==> config.mk <==
export PLATFORM = ihp-sg13g2
export DESIGN_NAME = scan_decoder
export DESIGN_NICKNAME = d
export VERILOG_FILES = /design/src/rtl/scan_decoder.sv
export SDC_FILE = /design/constraint.sdc
export NUM_CORES = 1
export LEC_CHECK = 0
export ABC_CLOCK_PERIOD_IN_PS = 800
export BUFFER_PORTS_ARGS = -buffer_cell sg13g2_buf_4
export CAP_MARGIN = 25
export CORE_AREA = 25 25 88 91
export CTS_BUF_LIST = sg13g2_buf_2
export CTS_CLUSTER_DIAMETER = 100
export DETAILED_ROUTE_END_ITERATION = 10
export DIE_AREA = 0 0 113 116
export SLEW_MARGIN = 5
export SYNTH_ARGS = -nofsm -noshare
export SYNTH_HDL_FRONTEND = slang
export SYNTH_SLANG_ARGS = --single-unit
export TNS_END_PERCENT = 20
==> constraint.sdc <==
create_clock -name clk -period 0.8 [get_ports clk]
set_input_delay 0.08 -clock clk [delete_from_list [all_inputs] [get_ports clk]]
set_output_delay 0.08 -clock clk [all_outputs]
set_load 0.01 [all_outputs]
==> src/rtl/scan_decoder.sv <==
// Registered one-hot decoder with direct-select and auto-scan modes.
// Scan mode holds each output for DWELL enabled cycles, then advances.
module scan_decoder #(
    parameter int N     = 2,
    parameter int DWELL = 4
) (
    input  logic              clk,
    input  logic              rst_n,
    input  logic [N-1:0]      A,
    input  logic              E,
    input  logic              MODE,
    output logic [(1<<N)-1:0] Y,
    output logic [N-1:0]      IDX,
    output logic              WRAP
);

    localparam int W = 1 << N;
    localparam logic [7:0] DWELL_LAST = 8'(DWELL - 1);
    localparam logic [W-1:0] ONE = {{(W-1){1'b0}}, 1'b1};

    typedef enum logic {
        ST_DIRECT = 1'b0,
        ST_SCAN   = 1'b1
    } state_t;

    state_t         state_q, state_n;
    logic [N-1:0]   idx_q, idx_n;
    logic [7:0]     dwell_q, dwell_n;
    logic [W-1:0]   y_q, y_n;
    logic           wrap_q, wrap_n;
    logic [N-1:0]   idx_inc;

    assign idx_inc = idx_q + 1'b1;

    // State, index, dwell and output registers.
    always_ff @(posedge clk or negedge rst_n) begin
        if (!rst_n) begin
            state_q <= ST_DIRECT;
            idx_q   <= '0;
            dwell_q <= '0;
            y_q     <= '0;
            wrap_q  <= 1'b0;
        end else begin
            state_q <= state_n;
            idx_q   <= idx_n;
            dwell_q <= dwell_n;
            y_q     <= y_n;
            wrap_q  <= wrap_n;
        end
    end

    // Next-state: direct/entry load A, otherwise pause, dwell or advance.
    always_comb begin
        state_n = MODE ? ST_SCAN : ST_DIRECT;
        idx_n   = idx_q;
        dwell_n = dwell_q;
        y_n     = y_q;
        wrap_n  = 1'b0;
        if (!MODE || state_q == ST_DIRECT) begin
            idx_n   = A;
            dwell_n = '0;
            y_n     = E ? (ONE << A) : '0;
        end else if (!E) begin
            y_n = '0;
        end else if (dwell_q >= DWELL_LAST) begin
            dwell_n = '0;
            idx_n   = idx_inc;
            y_n     = ONE << idx_inc;
            wrap_n  = (idx_q == {N{1'b1}});
        end else begin
            dwell_n = dwell_q + 8'd1;
            y_n     = ONE << idx_q;
        end
    end

    assign Y    = y_q;
    assign IDX  = idx_q;
    assign WRAP = wrap_q;

endmodule

* Word level (Yosys, flattened, before mapping)
Index checks and enable logic that the tools add are counted.
** Cells by class
- Add/subtract/negate cells :: 2
- $mul :: 0
- Div/mod/pow operators :: 0
- $lt $le $gt $ge :: 1
- Equal/unequal tests :: 1
- Shift-type cells :: 3
- Muxes and demuxes :: 14
- Bitwise operators :: 1
- Reductions and logical operators :: 5
** Operators with widths (count)
- $mux W8 :: 3
- $mux W4 :: 4
- $shl A1 B2 Y4 const A :: 3
- $add A8 B1 Y8 const B :: 1
- $ge A8 B2 Y1 const B :: 1
- $mux W2 :: 3
- $mux W1 :: 4
- $reduce_bool A2 Y1 :: 2
- $add A2 B1 Y2 const B :: 1
- $eq A2 B2 Y1 const B :: 1
- $reduce_and A2 Y1 :: 1
- $logic_not A1 Y1 :: 1
- $logic_or A1 B1 Y1 :: 1
- $not A1 Y1 :: 1
** Storage, ports and cells
- Register bits :: 16
- Latch bits :: 0
- RAM bits :: 0
- ROM bits :: 0
- Input port bits :: 6
- Memories kept :: 0

* Longest topological paths before layout
- Word-level depth :: 5
- Gate-level depth with buffers :: 4

* Worst setup path before layout
OpenSTA, ideal clock, no wires.
- Kind :: register -> register
- Start :: register idx_q[0], in the netlist IDX[0]
- End :: register idx_q[1], in the netlist IDX[1]
- Library setup time :: 0.130 ns
- Arrival time :: 0.627 ns
- Data required time :: 0.670 ns
- Path slack :: 0.043 ns
- Stages on the path, launching flop included :: 4
- Path through :: dfrbpq_1 > nand4_1 > xor2_1 > o21ai_1
** Between the ends
- Word-level cells in the longest chain between the ends :: 4
** Ends and longest elaborated chain
- from (decl) :: line 27 : logic [N-1:0] idx_q, idx_n;
- from (signal assigned) :: line 45 : idx_q <= idx_n;
- $add A2 B1 Y2 :: line 33 : assign idx_inc = idx_q + 1'b1;
- $mux W2 :: line 65 : end else if (dwell_q >= DWELL_LAST) begin
- $mux W2 :: line 63 : end else if (!E) begin
- $mux W2 :: line 59 : if (!MODE || state_q == ST_DIRECT) begin
No other way between the ends. The select of a mux whose other input is x is not followed.
A chain may end at the register's enable or synchronous reset.

* Worst setup path in the final report
- Start :: register dwell_q[0]
- End :: register idx_q[1], in the netlist IDX[1]
** Between the ends
- Word-level cells in the longest chain between the ends :: 3
** Ends and longest elaborated chain
- from (decl) :: line 28 : logic [7:0] dwell_q, dwell_n;
- from (signal assigned) :: line 46 : dwell_q <= dwell_n;
- $ge A8 B2 Y1 :: line 65
- $reduce_bool A2 Y1 (no source line)
- $reduce_and A2 Y1 (no source line)
No other way between the ends.

==> out/summary.md <==
- complete, but fails checks — run status
- 11.2% — Logic pwr share
- 23.37 um — final routed wire length divided by cell count
- 899.9 um^2 — synthesized area
- 0.1549 mW — net switching power
- 51 — cell count after synthesis
- 2.325 mm — first-pass GRT wire length
- 13,110 um^2 — overall die area
- 0.8023 ns — Min Clock Period, post-route
- 0 — antenna violations before repair
- 790 um — Metal3 wire len
- buf_2 — cell chosen for the clock root
- 0 — number of hold-slack violations in the final timing report
- 18 — number of different library cells in the post-synthesis netlist
- 1 — count of yosys warnings during synthesis
- in -> reg — Hold WC Path Type
- reg -> reg — worst setup path class
- 23.79% — P&R area growth vs syn
- 1.589 mm — final routed wirelength across all metal layers
- 0 — number of tap cells added at floorplan
- 0 — count of unresolved DRC violations after routing
- 885.9 nW/um^2 — power density over cell area
- 57 — Post-Synthesis Net Count
- 76 — final-stage net count
- 0 um — Metal4 wire length
- 0.15 ns — clock insertion delay at the later pin of the skew report
- 799 um — wire length the detailed router placed on Metal2
- 1 — # setup viols final
- 16.7% — clock network power share
- 1.248 mm — HPWL after detailed placement
- 0 — max-capacitance violation count
- 72.1% — sequential group share of total power
- 0 — Antenna diodes
- 3 — total CTS buffers
- 185.2 nW — Leak Pwr
- 21 — number of design-rule violations left by the first detailed-router iteration
- 0.06 ns — Clock transition at path regs
- 0.09935 ns — smallest hold slack
- 376 — via count of the first global-routing pass
- register — Worst Setup Start Kind
- true — setup repair after global routing missed its margin
- 1 — htree depth
- 9 — maximum number of pins on one net before global-route repair
- 13 — count of pins on the block boundary
- 6 — biggest fanout along the worst timing path
- 1.246 GHz — maximum frequency from static timing analysis
- 92.01% — Worst slew margin
- 0.9869 mW — post-layout power
- 5.216 mV — Worst IR Drop VDD
- 116 um — DIE HEIGHT
- 0.83 ns — Crit path arrival time
- 1.722% — GR Util All Layers
- 0 — remaining antenna violation count
- 0 — pins over their fanout limit
- 4010 um^2 — core region area
- 10 — number of synthesized register bits
- 377.4 um^2 — area of combinational cells with multiple inputs
- negative setup slack — failing checks
- 489.9 um^2 — area taken by flip-flops and latches
- 22.44% — starting density of the core
- 10 — total clock sinks
- 0.8318 mW — Int Power
- done — TritonCTS clock tree
- 17 — count of standard-cell rows
- 5.529 — average via count per standard cell
- 12 — Port Buf Inserts
- 0.83 ns — data required time of the worst path
- 0.005753 ns — Worst Clk Skew
- 17.65 um^2 — average footprint of a synthesized cell
- 100.3% — final worst-path cycle share
- 2 — router iterations before antenna repair
- 281 — filler cell count
- 54.44% — share of the yosys chip area belonging to registers
- 0.2004 ns — Slew @ Worst Pin
- 15.69% — Sw Share
- 0 — Final Slew Violations
- 113 um — DIE WIDTH
- 0 — grt total ovfl
- 0.5023 — global placer's final weighted congestion
- 2 — number of buffers on the longest clock path
- register — capturing element type of the critical path
- 0 — post-CTS setup-driven buffer insertion count
- 25.00% — fraction of layout instances using a drive strength above 1
- 376 — vias after detailed routing
- -0.002287 ns — post-route setup slack
[state kept, by name, indices dropped and copies added (netlist names)]
name,count
Y,4
IDX,2
dwell_q,2
WRAP,1
state_q,1
[power groups by stage]
stage,Sequential (mW),Clock (mW),Combinational (mW)
after floorplan,0.724,0,0.0480
after global placement,0.720,0,0.105
after detailed placement,0.720,0,0.107
after CTS,0.710,0.171,0.108
after global routing,0.712,0.190,0.121
final,0.711,0.165,0.110
[cell usage in the layout, fill, tap and decap left out, drive strengths merged, types with 2 or more instances in the layout]
cell type,count
nand4,3
xor2,3
nor2,5
a21oi,2
nand2b,4
dfrbpq,10
buf,18
o21ai,6
mux2,2
nand2,7
[path summary, 6_finish.rpt]
check	slack (ns)	cells past startpoint	endpoint	start
setup reg to reg	-0.002	3	IDX[1]	dwell_q[0]
setup / recovery	-0.002	3	IDX[1]	dwell_q[0]
hold reg to reg	0.37	2	WRAP	IDX[0]
max in group asynchronous	0.48	2	Y[0]	rst_n
hold / removal	0.1	3	IDX[1]	A[1]
min in group asynchronous	0.12	1	state_q	rst_n
[cells in the mapped netlist]
cell / n / area, um^2
mux2_1: 2 / 36.29
nand3_1: 1 / 9.072
nand2b_1: 4 / 36.29
nand2_1: 7 / 50.80
buf_8: 1 / 23.59
nand4_1: 3 / 32.66
nor2_1: 5 / 36.29
buf_1: 1 / 7.258
xor2_1: 3 / 43.55
and2_1: 1 / 9.072
inv_1: 1 / 5.443
o21ai_1: 6 / 54.43
xnor2_1: 1 / 14.52
a21oi_1: 2 / 18.14
a22oi_1: 1 / 10.85
dfrbpq_1: 10 / 489.9
nor2b_1: 1 / 9.072
and3_1: 1 / 12.70
[repair_timing]
item,CTS,global route
endpoints found under the hold margin,0,1
setup endpoints to repair,0,4
hold buffers,0,1
gates resized for setup,0,2
[worst max-delay path, stage by stage, from the launching register on]
cell	delay, ns
dfrbpq_1	0.26
nand4_1	0.19
xor2_1	0.14
o21ai_1	0.09
[cell type report]
type                       instances  area share (%)
clock buffer                       3           2.443
sequential                        10           43.97
multi-input combinational         38           33.88
inverter                           1          0.4886
timing repair buffer              16           19.22
[cells by family after synthesis]
kind of cell | Yosys count | synth area share (%)
compound gates | 9 | 9.270
xor+xnor | 4 | 6.452
buf+inv | 3 | 4.032
flops | 10 | 54.44
mux | 2 | 4.032
simple gates | 23 | 21.78
[per-stage QoR]
step / setup TNS (ns) / setup slack [ns] / instances / utilization (%) / area, um^2
5_1_grt: -0.02973 / -0.02973 / 68 / 27.78 / 1114
3_3_place_gp: 0 / 0.07437 / 64 / 26.56 / 1065
2_1_floorplan: 0 / 0.04350 / 51 / - / 899.9
4_1_cts: 0 / 0.02545 / 67 / 27.24 / 1092
6_report: -0.002287 / -0.002287 / 68 / 27.78 / 1114
3_5_place_dp: 0 / 0.05250 / 64 / 26.56 / 1065
[metal layers]
layer,global-route usage (%),share of wire [%],vias up
Metal1,-,-,214
Metal3,3.359,50,0
Metal4,0,0,0
Metal2,3.516,50,162
Metal5,0,0,-
Note: power is estimated with default switching activity, not from simulation.
